### config.mk
export PLATFORM = asap7
export DESIGN_NAME = mem_rd_arbiter
export DESIGN_NICKNAME = d
export VERILOG_FILES = /design/src/rtl/mem_rd_arbiter.sv
export SDC_FILE = /design/constraint.sdc
export NUM_CORES = 1
export LEC_CHECK = 0
export CAP_MARGIN = 20
export CORE_MARGIN = 3
export CORE_UTILIZATION = 64
export CORNER = TC
export CTS_CLUSTER_DIAMETER = 15
export CTS_CLUSTER_SIZE = 14
export DETAILED_ROUTE_END_ITERATION = 10
export DONT_BUFFER_PORTS = 1
export PLACE_DENSITY = 0.82
export SLEW_MARGIN = 10
export SYNTH_ARGS = -nofsm -noshare
export SYNTH_HDL_FRONTEND = slang
export SYNTH_SLANG_ARGS = --single-unit
### constraint.sdc
# times in ps, capacitances in fF
create_clock -name clk_i -period 550 [get_ports clk_i]
set_input_delay 0 -clock clk_i [delete_from_list [all_inputs] [get_ports clk_i]]
set_output_delay 0 -clock clk_i [all_outputs]
set_load 2 [all_outputs]
### src/rtl/mem_rd_arbiter.sv
// rtl/mem_rd_arbiter.sv - round-robin read-port arbiter with bounded lock bursts and tagged response return
`ifndef MEM_ADDR_WIDTH
`define MEM_ADDR_WIDTH 16
`endif
`ifndef MEM_DATA_WIDTH
`define MEM_DATA_WIDTH 8
`endif

module mem_rd_arbiter #(
    parameter int N_REQ    = 4,
    parameter int RD_LAT   = 1,
    parameter int LOCK_MAX = 8,
    parameter int AW       = `MEM_ADDR_WIDTH,
    parameter int DW       = `MEM_DATA_WIDTH
) (
    input  logic                clk_i,
    input  logic                reset_i,
    input  logic [N_REQ-1:0]    req_i,
    input  logic [N_REQ-1:0]    req_lock_i,
    input  logic [N_REQ*AW-1:0] req_addr_i,
    output logic [N_REQ-1:0]    gnt_o,
    output logic [AW-1:0]       ram_addr_o,
    output logic                ram_rd_o,
    input  logic [DW-1:0]       ram_rdata_i,
    output logic [N_REQ-1:0]    rsp_valid_o,
    output logic [DW-1:0]       rsp_data_o
);

    localparam int IW = $clog2(N_REQ);
    localparam int CW = $clog2(LOCK_MAX + 1);

    typedef enum logic {FREE, LOCKED} state_t;

    state_t          state_q;
    logic [IW-1:0]   lock_id_q;
    logic [CW-1:0]   lock_cnt_q;
    logic [IW-1:0]   ptr_q;
    logic            excl_vld_q;
    logic [IW-1:0]   excl_id_q;

    logic            gnt_any;
    logic [IW-1:0]   gnt_idx;
    logic [IW-1:0]   nxt_ptr;
    logic            lock_hold;
    int              rr_j;

    // Scan from the highest offset down so the lowest offset from ptr wins.
    always_comb begin
        gnt_any   = 1'b0;
        gnt_idx   = '0;
        rr_j      = 0;
        lock_hold = (state_q == LOCKED) && req_i[lock_id_q];
        if (!reset_i) begin
            if (lock_hold) begin
                gnt_any = 1'b1;
                gnt_idx = lock_id_q;
            end else begin
                for (int i = N_REQ - 1; i >= 0; i--) begin
                    rr_j = int'(ptr_q) + i;
                    if (rr_j >= N_REQ) rr_j = rr_j - N_REQ;
                    if (req_i[rr_j] && !(excl_vld_q && int'(excl_id_q) == rr_j)) begin
                        gnt_any = 1'b1;
                        gnt_idx = IW'(rr_j);
                    end
                end
            end
        end
    end

    always_comb begin
        gnt_o = '0;
        if (gnt_any) gnt_o[gnt_idx] = 1'b1;
    end

    assign ram_rd_o   = gnt_any;
    assign ram_addr_o = gnt_any ? req_addr_i[gnt_idx*AW +: AW] : '0;
    assign nxt_ptr    = (gnt_idx == IW'(N_REQ - 1)) ? '0 : gnt_idx + 1'b1;

    always_ff @(posedge clk_i) begin
        if (reset_i) begin
            state_q    <= FREE;
            lock_id_q  <= '0;
            lock_cnt_q <= '0;
            ptr_q      <= '0;
            excl_vld_q <= 1'b0;
            excl_id_q  <= '0;
        end else begin
            excl_vld_q <= 1'b0;
            if (state_q == LOCKED && !req_i[lock_id_q]) begin
                state_q    <= FREE;
                lock_cnt_q <= '0;
            end
            if (gnt_any) begin
                if (lock_hold) begin
                    if (!req_lock_i[gnt_idx]) begin
                        state_q    <= FREE;
                        lock_cnt_q <= '0;
                        ptr_q      <= nxt_ptr;
                    end else if (int'(lock_cnt_q) + 1 >= LOCK_MAX) begin
                        // Burst exhausted: rotate and keep k out of the very next round.
                        state_q    <= FREE;
                        lock_cnt_q <= '0;
                        ptr_q      <= nxt_ptr;
                        excl_vld_q <= 1'b1;
                        excl_id_q  <= gnt_idx;
                    end else begin
                        lock_cnt_q <= lock_cnt_q + 1'b1;
                    end
                end else begin
                    ptr_q <= nxt_ptr;
                    if (req_lock_i[gnt_idx]) begin
                        if (LOCK_MAX <= 1) begin
                            excl_vld_q <= 1'b1;
                            excl_id_q  <= gnt_idx;
                        end else begin
                            state_q    <= LOCKED;
                            lock_id_q  <= gnt_idx;
                            lock_cnt_q <= CW'(1);
                        end
                    end
                end
            end
        end
    end

    logic [N_REQ-1:0] tag_q [RD_LAT];
    logic [N_REQ-1:0] tag_d [RD_LAT];
    logic [DW-1:0]    rsp_data_q;

    always_comb begin
        tag_d[0] = gnt_o;
        for (int s = 1; s < RD_LAT; s++) tag_d[s] = tag_q[s-1];
    end

    // Data is latched on the edge that moves its tag into the last stage.
    always_ff @(posedge clk_i) begin
        if (reset_i) begin
            for (int s = 0; s < RD_LAT; s++) tag_q[s] <= '0;
            rsp_data_q <= '0;
        end else begin
            for (int s = 0; s < RD_LAT; s++) tag_q[s] <= tag_d[s];
            if (|tag_d[RD_LAT-1]) rsp_data_q <= ram_rdata_i;
        end
    end

    assign rsp_valid_o = tag_q[RD_LAT-1];
    assign rsp_data_o  = rsp_data_q;

endmodule

Word-level counts from Yosys, hierarchy flattened
Memory sizes are Yosys's and may differ from the RTL's.
Cells that the tools add are included.
Storage, ports and cells
  flip-flop bits (word level): 20
  RAM bits: 4
  input bits: 82
  output and inout port bits: 33
  word-level logic and storage cells: 128
  memories kept: 1
Memories
  tag_q: depth 1, bits a word 4, read ports 1, clocked after Yosys merged registers in 0, wr ports 1, line 126  | logic [N_REQ-1:0] tag_q [RD_LAT];
Cells by class
  add/sub/neg operators: 10
  order comparisons: 12
  equal/unequal tests: 6
  shift-type cells: 1
  multiplexer cells: 66
  bitwise gates (word level): 3
  reduce and logical (&&, ||, !) cells: 22
Operator list (count)
  2-to-1 mux 32 bit: 12
  equality test 3 x 32 -> 1 bit: 4
  less-than comparator 32 x 4 -> 1 bit, second input constant: 4
  indexed part select 64 x 7 -> 16 bit: 1
  2-to-1 mux 4 bit: 8
  2-to-1 mux 1 bit: 28
  2-to-1 mux 2 bit: 10
  2-to-1 mux 16 bit: 1
  binary-select mux 1 bit (select 2 bit): 6
  OR reduction 4 bit: 3
  subtractor 3 x 3 -> 4 bit, second input constant: 3
  logical AND 1 bit: 11
  >= comparator 3 bit, second input constant: 3
  adder 2 x 2 -> 3 bit, second input constant: 2
  less-than comparator 2 x 3 -> 1 bit, second input constant: 2
  adder 4 x 1 -> 5 bit, second input constant: 1
  >= comparator 5 x 4 -> 1 bit, second input constant: 1
  logical NOT 1 bit: 5
  adder 4 x 1 -> 4 bit, second input constant: 1
  AND reduction 4 bit: 1
  subtractor 2 x 3 -> 4 bit, second input constant: 1
  adder 2 x 1 -> 3 bit, second input constant: 1
  >= comparator 2 x 3 -> 1 bit, second input constant: 1
  inequality test 3 bit, second input constant: 1
  other kinds (7): 9

Depth between registers and ports, before layout
Gate-level depths: netlist of run 1.
  depth after elaboration: 21
  depth in mapped cells: 13
  depth with buffers taken out: 9

Worst setup path after synthesis of run 1
Ideal clock, no wire load.
  path type: reg-to-reg
  start: register ptr_q[1]
  end: register lock_cnt_q[1]
  setup time: 20.8 ps
  arrival time: 394.1 ps
  required time: 529.2 ps
  setup slack: 135.1 ps
  cell stages (with the launch flop): 13
  buffers on the path: 3
  period minus slack after synthesis: 414.9 ps
  path through: DFFHQNx1 -> BUFx6f -> INVx4 -> OA211x2 -> OR4x1 -> AOI211x1 -> AO211x2 -> BUFx6f -> AOI22x1 -> AO32x1 -> BUFx6f -> OR5x1 -> OAI21x1
On the way
  cells in the longest elaborated chain, start to end: 20
  elaborated cells on any way between the ends: 69
  those cells by class: 7 x add/sub; 4 x order compare; 4 x eq/ne; 42 x mux; 12 x reduce/logical
Ends and longest elaborated chain
  start: declaration: line 37  | logic [IW-1:0] ptr_q;
  start signal: assignment: line 98  | ptr_q <= nxt_ptr;
  start signal: assignment: line 103  | ptr_q <= nxt_ptr;
  start signal: assignment: line 110  | ptr_q <= nxt_ptr;
  adder 2 x 2 -> 3 bit: line 59  | rr_j = int'(ptr_q) + i;
  subtractor 3 x 3 -> 4 bit / >= comparator 3 bit (equally long branches): line 60  | if (rr_j >= N_REQ) rr_j = rr_j - N_REQ;
  2-to-1 mux 32 bit: line 60
  2-to-1 mux 32 bit: line 54  | if (lock_hold) begin
  2-to-1 mux 32 bit: line 53  | if (!reset_i) begin
  equality test 3 x 32 -> 1 bit / binary-select mux 1 bit (select 2 bit) (equally long branches): line 61  | if (req_i[rr_j] && !(excl_vld_q && int'(excl_id_q) == rr_j)) begin
  logical AND 1 bit / 2-to-1 mux 1 bit (equally long branches): line 61
  logical NOT 1 bit / 2-to-1 mux 1 bit (equally long branches): line 61
  logical AND 1 bit: line 61
  2-to-1 mux 2 bit (4 in a row): line 61
  2-to-1 mux 2 bit: line 54
  2-to-1 mux 2 bit: line 53
  binary-select mux 1 bit (select 2 bit): line 95, 111
  2-to-1 mux 1 bit (not written as such): line 95, 111
  2-to-1 mux 4 bit, on equally long branches: line 111, 95
  2-to-1 mux 4 bit: line 94  | if (lock_hold) begin
  2-to-1 mux 4 bit *: line 93  | if (gnt_any) begin
  end signal: assignment: line 107  | lock_cnt_q <= lock_cnt_q + 1'b1;
  end: declaration: line 36  | logic [CW-1:0] lock_cnt_q;
Every way passes the cells marked *; elsewhere a longest branch is shown, timed or not. The select of a mux whose other input is x is not followed.
A chain may end at the register's enable or synchronous reset.

Final worst setup path of run 1
  start: register ptr_q[0]
  end: output port ram_addr_o[10]
On the way
  cells in the longest elaborated chain, start to end: 17
  elaborated cells on any way between the ends: 65
  those cells by class: 7 x add/sub; 4 x order compare; 4 x eq/ne; 1 x shift; 37 x mux; 12 x reduce/logical
Ends and longest elaborated chain
  adder 2 x 2 -> 3 bit: line 59
  subtractor 3 x 3 -> 4 bit / >= comparator 3 bit (equally long branches): line 60
  2-to-1 mux 32 bit: line 60
  2-to-1 mux 32 bit: line 54
  2-to-1 mux 32 bit: line 53
  equality test 3 x 32 -> 1 bit / binary-select mux 1 bit (select 2 bit) (equally long branches): line 61
  logical AND 1 bit / 2-to-1 mux 1 bit (equally long branches): line 61
  logical NOT 1 bit / 2-to-1 mux 1 bit (equally long branches): line 61
  logical AND 1 bit: line 61
  2-to-1 mux 2 bit (4 in a row): line 61
  2-to-1 mux 2 bit: line 54
  2-to-1 mux 2 bit: line 53
  indexed part select 64 x 7 -> 16 bit: line 76  | assign ram_addr_o = gnt_any ? req_addr_i[gnt_idx*AW +: AW] : '0;
  2-to-1 mux 16 bit *: line 76
  end: declaration: line 22  | output logic [AW-1:0] ram_addr_o,
Marks and branches as above.

==> reports/metrics.yaml, run 1 <==
clock_network:
  cts-root-to-sink-buffers: 2
  h_tree_depth: 1
  clock_buffers_created_by_tritoncts: 3
  clock-sinks: 24
  tritoncts: "built"
  clkLatencyLatePin_ps: 50
  clock_tree.root_cell: "BUFx2_ASAP7_75t_R"
  clk_transition_reported_paths_ps: 41
detailed_routing:
  drt-pass1-iter-count: 5
  route.final.wire_length_um: 973
  vias_per_cell: 7.96
  wire_per_inst_um: 2.75
  postRouteAntennaNets: 0
  total_drc_errors_in_the_routed_layout: 0
  drt_iter0_markers: 90
  via_count: 2819
yosys:
  ys.warnings.count: 1
  synth-simple-area-share: 0.334
  post-synth-top-area-cell: "DFFHQNx1_ASAP7_75t_R"
  ys_ff_latch: 24
  post_synth_xor_area_fraction: 0.0193
  area_contributors_post_synth: "DFFHQNx1_ASAP7_75t_R, OA211x2_ASAP7_75t_R, AO222x2_ASAP7_75t_R"
  yosys.area_share.adder: 0
  synthesis.nets: 364
  post_synth_num_cell_types: 40
  synth_comb_area_leader: "compound AO/OA/AOI/OAI gates"
  synth_cells: 282
  post_synth.cell_area_avg_um2: 0.120
  synth-seq-area-share: 0.206
  post-synth-top-area-fraction: 0.206
  synth_compound_gate_area_share: 0.337
  syn-cell-area_um2: 33.9
setup_path:
  endpoint_kind: "output pin"
  cp_data_required_time_ps: 550
  worst_ep_arrival_time_ps: 531
  path_class: "flop to output pin"
  critPathMaxFanout: 25
  start_kind: "flop"
layout:
  insertedDiodeCount: 0
  area_of_combinational_cells_with_multiple_inputs_um2: 23.6
  finish.instance_area_um2: 36.7
  syn2layout_area_growth_pct: 8.21
  seqCellArea_um2: 7.01
  layout_commonest_cell: "BUFx2_ASAP7_75t_R"
  design.final.nets: 385
  fillers: 277
  fraction_of_final_layout_cells_sized_beyond_drive_strength_1: 0.430
  most-common-layout-cells: "BUFx2_ASAP7_75t_R, INVx1_ASAP7_75t_R, NAND2x1_ASAP7_75t_R, OA211x2_ASAP7_75t_R, AO21x1_ASAP7_75t_R"
  final_core_util: 0.723
place:
  pre_cts_setup_slack_ps: 59.3
  place_area_um2: 33.8
  port_buffers: 0
  dp.final_hpwl_um: 786
  gp_routability_congestion: 0.532
status:
  result_of_the_run: "finished clean"
worst_hold_path:
  hold_path.class: "primary input to flop"
die:
  core_um2: 50.8
  std_cell_rows: 26
  chipHeight_um: 13.3
  die_outline_area_um2: 176
  initial_core_util: 0.668
  die_width_um: 13.3
  io_pins: 115
power_and_ir_drop:
  p_leak_nw: 30.0
  report.power.total_w: 0.000440
  maximum_vdd_ir_drop_mv: 2.34
  power_density_nw_per_um2: 12000
sta:
  worst-slew-pin-transition_ps: 103
  timing.fmax_mhz: 1880
  timing.final.setup_violations: 0
  whs_ps: 6.41
  max-slew-margin-rel: 0.680
  final-max-slew-violation-count: 0
  layout_setup_ws_ps: 18.5
  hold_viol_final: 0
  fin_worst_skew_ps: 6.58
  timing.final.crit_share: 0.966
  final.min_clock_period_ps: 531
global_route:
  grt_util_all_layers: 0.0618
  number_of_global_route_vias_before_repair: 2660
  grt.overflow.total: 0
  grt_start_max_net_pins: 28
  grt_pass1_wl_um: 1400
run:
  maxCapViolCount: 0
[sequential cells by signal (all words and copies together), names as in the netlist]
signal,cells
lock_id_q,2
excl_id_q,2
lock_cnt_q,4
ptr_q,2
excl_vld_q,1
state_q,1
rsp_data_o,8
tag_q,4
[layout make-up]
type	instances	area share
timing repair buffer	37	0.0782
multi-input combinational	207	0.643
sequential	24	0.191
clock buffer	4	0.00913
inverter	30	0.0369
tap	52	0.0413
[metal layers]
layer / wire length, µm / global-route usage / vias to the layer above
M7: 0 / 0 / -
M2: 273 / 0.105 / 1409
M3: 363 / 0.102 / 253
M4: 153 / 0.0366 / 85
M1: - / - / 1072
M5: 184 / 0.0676 / 0
M6: 0 / 0 / 0
[logic make-up after synthesis]
logic type | after synthesis
simple gates | 111
compound gates | 90
buf+inv | 53
flops | 24
xor+xnor | 4
[power by group]
part / leakage, nW / total, W / switching, W / internal (W)
clock network: 0.341 / 0.0000237 / 0.0000148 / 0.00000896
logic: 24.2 / 0.000333 / 0.000176 / 0.000157
registers: 5.44 / 0.0000840 / 0.0000105 / 0.0000735
[worst paths after layout]
kind         depth (start not counted)                      start  slack, ps                   endpoint
max                                 12      ptr_q[0]$_SDFFE_PP0P_         19             ram_addr_o[10]
min                                  3                    reset_i          6      excl_vld_q$_SDFF_PP0_
min reg2reg                          2         state_q$_SDFF_PP0_         69   lock_cnt_q[1]$_SDFF_PP0_
max reg2reg                          9  lock_id_q[0]$_SDFFE_PP0P_         49  excl_id_q[0]$_SDFFE_PP0P_
[synthesized netlist by cell type]
library cell and count:
AND2x2_ASAP7_75t_R 15, AND2x4_ASAP7_75t_R 11, AND3x1_ASAP7_75t_R 19, AND4x1_ASAP7_75t_R 6, AND5x1_ASAP7_75t_R 1, AO211x2_ASAP7_75t_R 3, AO21x1_ASAP7_75t_R 25, AO221x1_ASAP7_75t_R 2
AO222x2_ASAP7_75t_R 16, AO22x1_ASAP7_75t_R 1, AO32x1_ASAP7_75t_R 2, AOI211x1_ASAP7_75t_R 2, AOI21x1_ASAP7_75t_R 2, AOI221x1_ASAP7_75t_R 1, AOI22x1_ASAP7_75t_R 1, BUFx2_ASAP7_75t_R 12
BUFx3_ASAP7_75t_R 6, BUFx6f_ASAP7_75t_R 5, DFFHQNx1_ASAP7_75t_R 24, INVx1_ASAP7_75t_R 29, INVx4_ASAP7_75t_R 1, NAND2x1_ASAP7_75t_R 24, NAND2x2_ASAP7_75t_R 1, NAND3x1_ASAP7_75t_R 2
NOR2x1_ASAP7_75t_R 8, NOR2x2_ASAP7_75t_R 2, NOR3x1_ASAP7_75t_R 4, NOR3x2_ASAP7_75t_R 1, OA211x2_ASAP7_75t_R 25, OA21x2_ASAP7_75t_R 4, OA221x2_ASAP7_75t_R 1, OAI21x1_ASAP7_75t_R 4
OAI22x1_ASAP7_75t_R 1, OR2x2_ASAP7_75t_R 5, OR3x1_ASAP7_75t_R 9, OR4x1_ASAP7_75t_R 2, OR5x1_ASAP7_75t_R 1, XNOR2x1_ASAP7_75t_R 1, XNOR2x2_ASAP7_75t_R 2, XOR2x2_ASAP7_75t_R 1
[stage by stage]
step                      instances  TNS [ps]
final                           354         0
after global routing            354   -0.0245
after CTS                       352         0
after detailed placement        317         0
after global placement          317         0
after floorplan                 282         0
[what timing repair did]
item / CTS / global route
cloned: 0 / 2
resized for setup: 1 / 0
setup buffers: 2 / 0
setup endpoints to repair: 16 / 16
hold endpoints to repair: 19 / 0
pin swaps: 0 / 1
hold buffers: 29 / 0
[critical path, stage by stage (launching register included)]
cell                  delay [ps]
DFFHQNx1_ASAP7_75t_R          57
BUFx3_ASAP7_75t_R             43
NAND2x1_ASAP7_75t_R           20
OA211x2_ASAP7_75t_R           38
OR4x1_ASAP7_75t_R             54
OA21x2_ASAP7_75t_R            36
AO211x2_ASAP7_75t_R           39
BUFx3_ASAP7_75t_R             38
NAND2x2_ASAP7_75t_R           36
NOR2x2_ASAP7_75t_R            20
BUFx3_ASAP7_75t_R             26
AO222x2_ASAP7_75t_R           39
AND2x2_ASAP7_75t_R            24
No activity file was read; power rests on OpenSTA's default activity.
==> run 2, diff against run 1 <==
Settings changed: SETUP_SLACK_MARGIN set to 30.0.
==> run 2 against run 1 <==
  * Power increased by 3.6%
  * Clock-buffer cell count is the same
  * Cell count is 2.0% higher
  * Utilization increased by 1.7 points
  * Sequential power decreased by 1%
  * Fmax rose by 5.7%
  * Clock power hardly changed
  * Non-clock buffer count increased by 5
  * Largest cell class unchanged
  * Highest routed layer unchanged
==> reports/metrics.yaml, run 2 (synthesis results as in run 1) <==
status:
  result_of_the_run: "finished clean"
layout:
  number_of_flip_flops_in_the_largest_register: 8
  insertedDiodeCount: 0
  layout_commonest_cell: "BUFx2_ASAP7_75t_R"
  fillers: 264
  design.final.nets: 392
  most-common-layout-cells: "BUFx2_ASAP7_75t_R, INVx1_ASAP7_75t_R, NAND2x1_ASAP7_75t_R, OA211x2_ASAP7_75t_R, AO21x1_ASAP7_75t_R"
  syn2layout_area_growth_pct: 10.8
  fin_cells: 361
  fraction_of_final_layout_cells_sized_beyond_drive_strength_1: 0.450
  final_core_util: 0.740
power_and_ir_drop:
  power_switching_w: 0.000208
  power_switching_share: 0.457
  part_of_the_power_in_combinational_logic: 0.765
  maximum_vdd_ir_drop_mv: 2.36
  power_density_nw_per_um2: 12100
  power.sequential.fraction: 0.182
  clock_power_share: 0.053
  power_report.internal_total_w: 0.000248
  p_leak_nw: 31.3
detailed_routing:
  drt-pass1-iter-count: 4
  postRouteAntennaNets: 0
  route.m4.wl_um: 154
  wire_per_inst_um: 2.76
  via_count: 2885
  route.final.wire_length_um: 998
  vias_per_cell: 7.99
  drt_iter0_markers: 90
  detail_route.wirelength.m2_um: 282
  route.m3.wl_um: 378
  total_drc_errors_in_the_routed_layout: 0
clock_network:
  cts-root-to-sink-buffers: 2
  clk_transition_reported_paths_ps: 42
  tritoncts: "built"
  clkLatencyLatePin_ps: 51
  clock_tree.root_cell: "BUFx2_ASAP7_75t_R"
  clock-sinks: 24
  h_tree_depth: 1
  clock_buffers_created_by_tritoncts: 3
setup_path:
  rr_endpoint: "excl_id_q[0]$_SDFFE_PP0P_"
  timing.critical_path.to: "ram_addr_o[10]"
  endpoint_kind: "output pin"
  reg2reg_from: "lock_id_q[0]$_SDFFE_PP0P_"
  ff2ff_path_depth: 9
  critPathMaxFanout: 25
  reg2reg_setup_slack_ps: 66
  worst_ep_arrival_time_ps: 503
  cp_data_required_time_ps: 550
  path_class: "flop to output pin"
  crit_start: "ptr_q[0]$_SDFFE_PP0P_"
  start_kind: "flop"
place:
  placedCellCount: 317
  port_buffers: 0
  gp_routability_congestion: 0.532
  dp.final_hpwl_um: 786
die:
  std_cell_rows: 26
  initial_core_util: 0.668
  core_um2: 50.8
  die_outline_area_um2: 176
  io_pins: 115
  chipHeight_um: 13.3
  die_width_um: 13.3
sta:
  fin_worst_skew_ps: 7.16
  hold_viol_final: 0
  worst-slew-pin-transition_ps: 102
  timing.fmax_mhz: 1990
  setup_repair_after_global_routing_missed_its_margin: "no"
  final.min_clock_period_ps: 503
  final-max-slew-violation-count: 0
  timing.final.crit_share: 0.915
  timing.final.setup_violations: 0
  max-slew-margin-rel: 0.681
  timing.setup.tns_ps: 0
global_route:
  grt_start_max_net_pins: 30
  number_of_global_route_vias_before_repair: 2675
  grt_util_all_layers: 0.0627
  grt_pass1_wl_um: 1420
  grt.overflow.total: 0
worst_hold_path:
  hold_path.class: "primary input to flop"
run:
  maxCapViolCount: 0
## run 2: repair_timing
item	in CTS	in global routing
hold buffers	29	0
setup endpoints to repair	16	16
resized for setup	3	6
pin swaps	2	2
gates cloned	3	1
endpoints found under the hold margin	19	0
setup buffers	1	6
## run 2: critical path, cell delays in order (launching register included)
cell	delay, ps
DFFHQNx1_ASAP7_75t_R	58
BUFx5_ASAP7_75t_R	38
NAND2x1_ASAP7_75t_R	18
OA211x2_ASAP7_75t_R	37
OR4x1_ASAP7_75t_R	54
OA21x2_ASAP7_75t_R	36
AO211x2_ASAP7_75t_R	36
BUFx4f_ASAP7_75t_R	32
NAND2x2_ASAP7_75t_R	31
NOR2x2_ASAP7_75t_R	30
AO222x2_ASAP7_75t_R	47
AND2x2_ASAP7_75t_R	24
## run 2: worst min-delay path by stage
stage	start	end	slack, ps	cells after the start
after global placement	reset_i	lock_cnt_q[0]$_SDFF_PP0_	-2	1
after global routing	reset_i	excl_vld_q$_SDFF_PP0_	5	3
after CTS	reset_i	excl_vld_q$_SDFF_PP0_	3	3
final	reset_i	excl_vld_q$_SDFF_PP0_	7	3
after detailed placement	reset_i	lock_cnt_q[0]$_SDFF_PP0_	-2	1
after floorplan	ram_rdata_i[0]	rsp_data_o[0]$_SDFFE_PP0P_	19	1
## run 2: layout make-up
type,instances,area [µm²],area share
timing repair buffer,42,3.37,0.0896
multi-input combinational,209,24.0,0.638
tap,52,1.52,0.0403
inverter,30,1.36,0.0361
sequential,24,7.03,0.187
clock buffer,4,0.335,0.00892
## run 2: through the flow
step / total power [W] / instance area (µm²) / hold WS (ps) / setup slack (ps)
floorplan: 0.000399 / 33.9 / 19.4 / 135
global placement: 0.000397 / 33.8 / -1.73 / 62.7
detailed placement: 0.000400 / 33.8 / -1.72 / 59.3
CTS: 0.000439 / 36.8 / 3.03 / 30.7
global route: 0.000473 / 37.6 / 5.21 / 32.8
finish: 0.000456 / 37.6 / 6.62 / 47.0
## run 2: power groups by stage
| stage | Clock (W) | Combinational (W) | Sequential [W] |
|---|---|---|---|
| after floorplan | 0 | 0.000315 | 0.0000845 |
| after global placement | 0 | 0.000311 | 0.0000861 |
| after detailed placement | 0 | 0.000314 | 0.0000862 |
| after CTS | 0.0000243 | 0.000332 | 0.0000830 |
| after global routing | 0.0000257 | 0.000364 | 0.0000840 |
| final | 0.0000240 | 0.000349 | 0.0000832 |
## run 2: layer usage
metal | share of wire | track usage
M2 | 0.28 | 0.108
M3 | 0.38 | 0.102
M4 | 0.15 | 0.0366
M5 | 0.18 | 0.0676
M6 | 0 | 0
M7 | 0 | 0
==> run 3, diff against run 2 <==
Settings changed: CORE_UTILIZATION 64 to 50, PLACE_DENSITY 0.82 to 0.68.
==> run 3 against run 2 <==
  * Sequential share of layout area down 0.41 points
  * Largest cell class unchanged
  * Largest power group unchanged
  * Global-route usage down 0.46 points
  * Sequential power about the same
  * Final area up 2.1%
  * Die area up 15%
  * Highest routed layer unchanged
  * Register-to-register slack worse by 20 ps
==> reports/metrics.yaml, run 3 (synthesis results as in run 1) <==
clock_network:
  clk_transition_reported_paths_ps: 38
  tritoncts: "built"
  clkLatencyLatePin_ps: 49
  cts-root-to-sink-buffers: 2
  clock-sinks: 24
  h_tree_depth: 1
  clock_tree.root_cell: "BUFx2_ASAP7_75t_R"
  clock_buffers_created_by_tritoncts: 3
die:
  die_width_um: 14.2
  chipHeight_um: 14.2
  io_pins: 115
  core_um2: 64.3
  initial_core_util: 0.528
  std_cell_rows: 29
  die_outline_area_um2: 203
detailed_routing:
  route.m3.wl_um: 393
  via_count: 2853
  route.m4.wl_um: 136
  total_drc_errors_in_the_routed_layout: 0
  drt_iter0_markers: 91
  wire_per_inst_um: 2.78
  vias_per_cell: 7.59
  postRouteAntennaNets: 0
  route.final.wire_length_um: 1050
  drt-pass1-iter-count: 3
  top_layer_used: "M5"
  detail_route.wirelength.m2_um: 319
setup_path:
  cp_data_required_time_ps: 550
  timing.critical_path.max_delay_family: "compound AO/OA/AOI/OAI gates"
  cp_slowest_stage_delay_ps: 57
  critPathMaxFanout: 25
  crit_path_cell_trace: "BUFx5 -> NAND2x1 -> OA211x2 -> OR4x1 -> OA21x2 -> AO211x2 -> BUFx4f -> NAND2x2 -> NOR2x2 -> BUFx6f -> AO222x2 -> AND2x4"
  cp.buffers_inverters: 3
  endpoint_kind: "output pin"
  start_kind: "flop"
  reg2reg_setup_slack_ps: 46
  worst_ep_arrival_time_ps: 505
  path_class: "flop to output pin"
  cell_with_the_largest_stage_delay_on_the_worst_path: "DFFHQNx1_ASAP7_75t_R"
sta:
  hold_viol_final: 0
  setup_repair_after_global_routing_missed_its_margin: "no"
  timing.setup.tns_ps: 0
  whs_ps: 5.62
  max-slew-margin-rel: 0.656
  fin_worst_skew_ps: 4.65
  final.min_clock_period_ps: 505
  timing.final.crit_share: 0.919
  timing.final.setup_violations: 0
  worst-slew-pin-transition_ps: 110
  final-max-slew-violation-count: 0
  timing.fmax_mhz: 1980
global_route:
  grt_start_max_net_pins: 29
  grt_util_all_layers: 0.0581
  number_of_global_route_vias_before_repair: 2847
  grt_pass1_wl_um: 1490
  grt.overflow.total: 0
layout:
  insertedDiodeCount: 0
  finish.instance_area_um2: 38.4
  final_core_util: 0.597
  layout_commonest_cell: "BUFx2_ASAP7_75t_R"
  fraction_of_final_layout_cells_sized_beyond_drive_strength_1: 0.459
  syn2layout_area_growth_pct: 13.1
  design.final.nets: 402
  most-common-layout-cells: "BUFx2_ASAP7_75t_R, INVx1_ASAP7_75t_R, NAND2x1_ASAP7_75t_R, OA211x2_ASAP7_75t_R, AO21x1_ASAP7_75t_R"
  number_of_flip_flops_in_the_largest_register: 8
power_and_ir_drop:
  p_leak_nw: 32.4
  power_density_nw_per_um2: 11800
  report.power.total_w: 0.000455
  maximum_vdd_ir_drop_mv: 2.64
place:
  port_buffers: 0
  dp.final_hpwl_um: 814
  gp_routability_congestion: 0.547
  place_area_um2: 34.0
run:
  maxCapViolCount: 0
status:
  result_of_the_run: "finished clean"
worst_hold_path:
  hold_path.class: "primary input to flop"
run 3: final cells by class:
type	count	area, µm²
Inverter	30	1.36
Multi-Input combinational cell	208	23.8
Fill cell	341	25.9
Clock buffer	3	0.219
Tap cell	58	1.69
Sequential cell	24	7.01
Timing Repair Buffer	53	4.26
run 3: worst paths after layout:
check	start	to	depth (start not counted)
worst max-delay path	ptr_q[0]$_SDFFE_PP0P_	ram_addr_o[3]	12
worst max register to register	ptr_q[0]$_SDFFE_PP0P_	excl_id_q[1]$_SDFFE_PP0P_	13
worst min register to register	lock_id_q[1]$_SDFFE_PP0P_	lock_id_q[1]$_SDFFE_PP0P_	2
worst min-delay path	reset_i	lock_id_q[1]$_SDFFE_PP0P_	2
run 3: through the flow:
stage,std cells,setup slack (ps)
5_1_grt,376,30.5
4_1_cts,375,29.0
6_report,376,44.8
3_5_place_dp,323,36.3
3_3_place_gp,323,44.7
2_1_floorplan,282,135
run 3: metal layers:
metal  vias to the layer above  track usage
M1                        1105            -
M2                        1472        0.104
M3                         195       0.0962
M4                          81       0.0304
M5                           0       0.0597
M6                           0            0
M7                           -            0
run 3: worst reg2reg max path: stages (launching register included):
cell	delay, ps
DFFHQNx1_ASAP7_75t_R	56
BUFx5_ASAP7_75t_R	38
XNOR2x1_ASAP7_75t_R	35
AND3x1_ASAP7_75t_R	32
OR3x1_ASAP7_75t_R	33
OA211x2_ASAP7_75t_R	40
AOI221x1_ASAP7_75t_R	32
AND2x4_ASAP7_75t_R	49
AO32x1_ASAP7_75t_R	79
NOR3x2_ASAP7_75t_R	30
BUFx2_ASAP7_75t_R	24
BUFx2_ASAP7_75t_R	19
BUFx2_ASAP7_75t_R	20
AO21x1_ASAP7_75t_R	21
run 3: repair_timing:
action,in CTS,in global routing
pin swaps,3,0
hold buffers,42,0
setup buffers,5,0
gates cloned,2,1
hold endpoints to repair,18,0
resized for setup,2,4
setup endpoints to repair,16,16
run 3: power by group:
group	total (W)	leakage (nW)	switching (W)	internal, W
combinational	0.000351	26.8	0.000183	0.000168
clock	0.0000202	0.205	0.0000145	0.00000573
sequential	0.0000833	5.44	0.00000980	0.0000735
total	0.000455	32.4	0.000207	0.000247
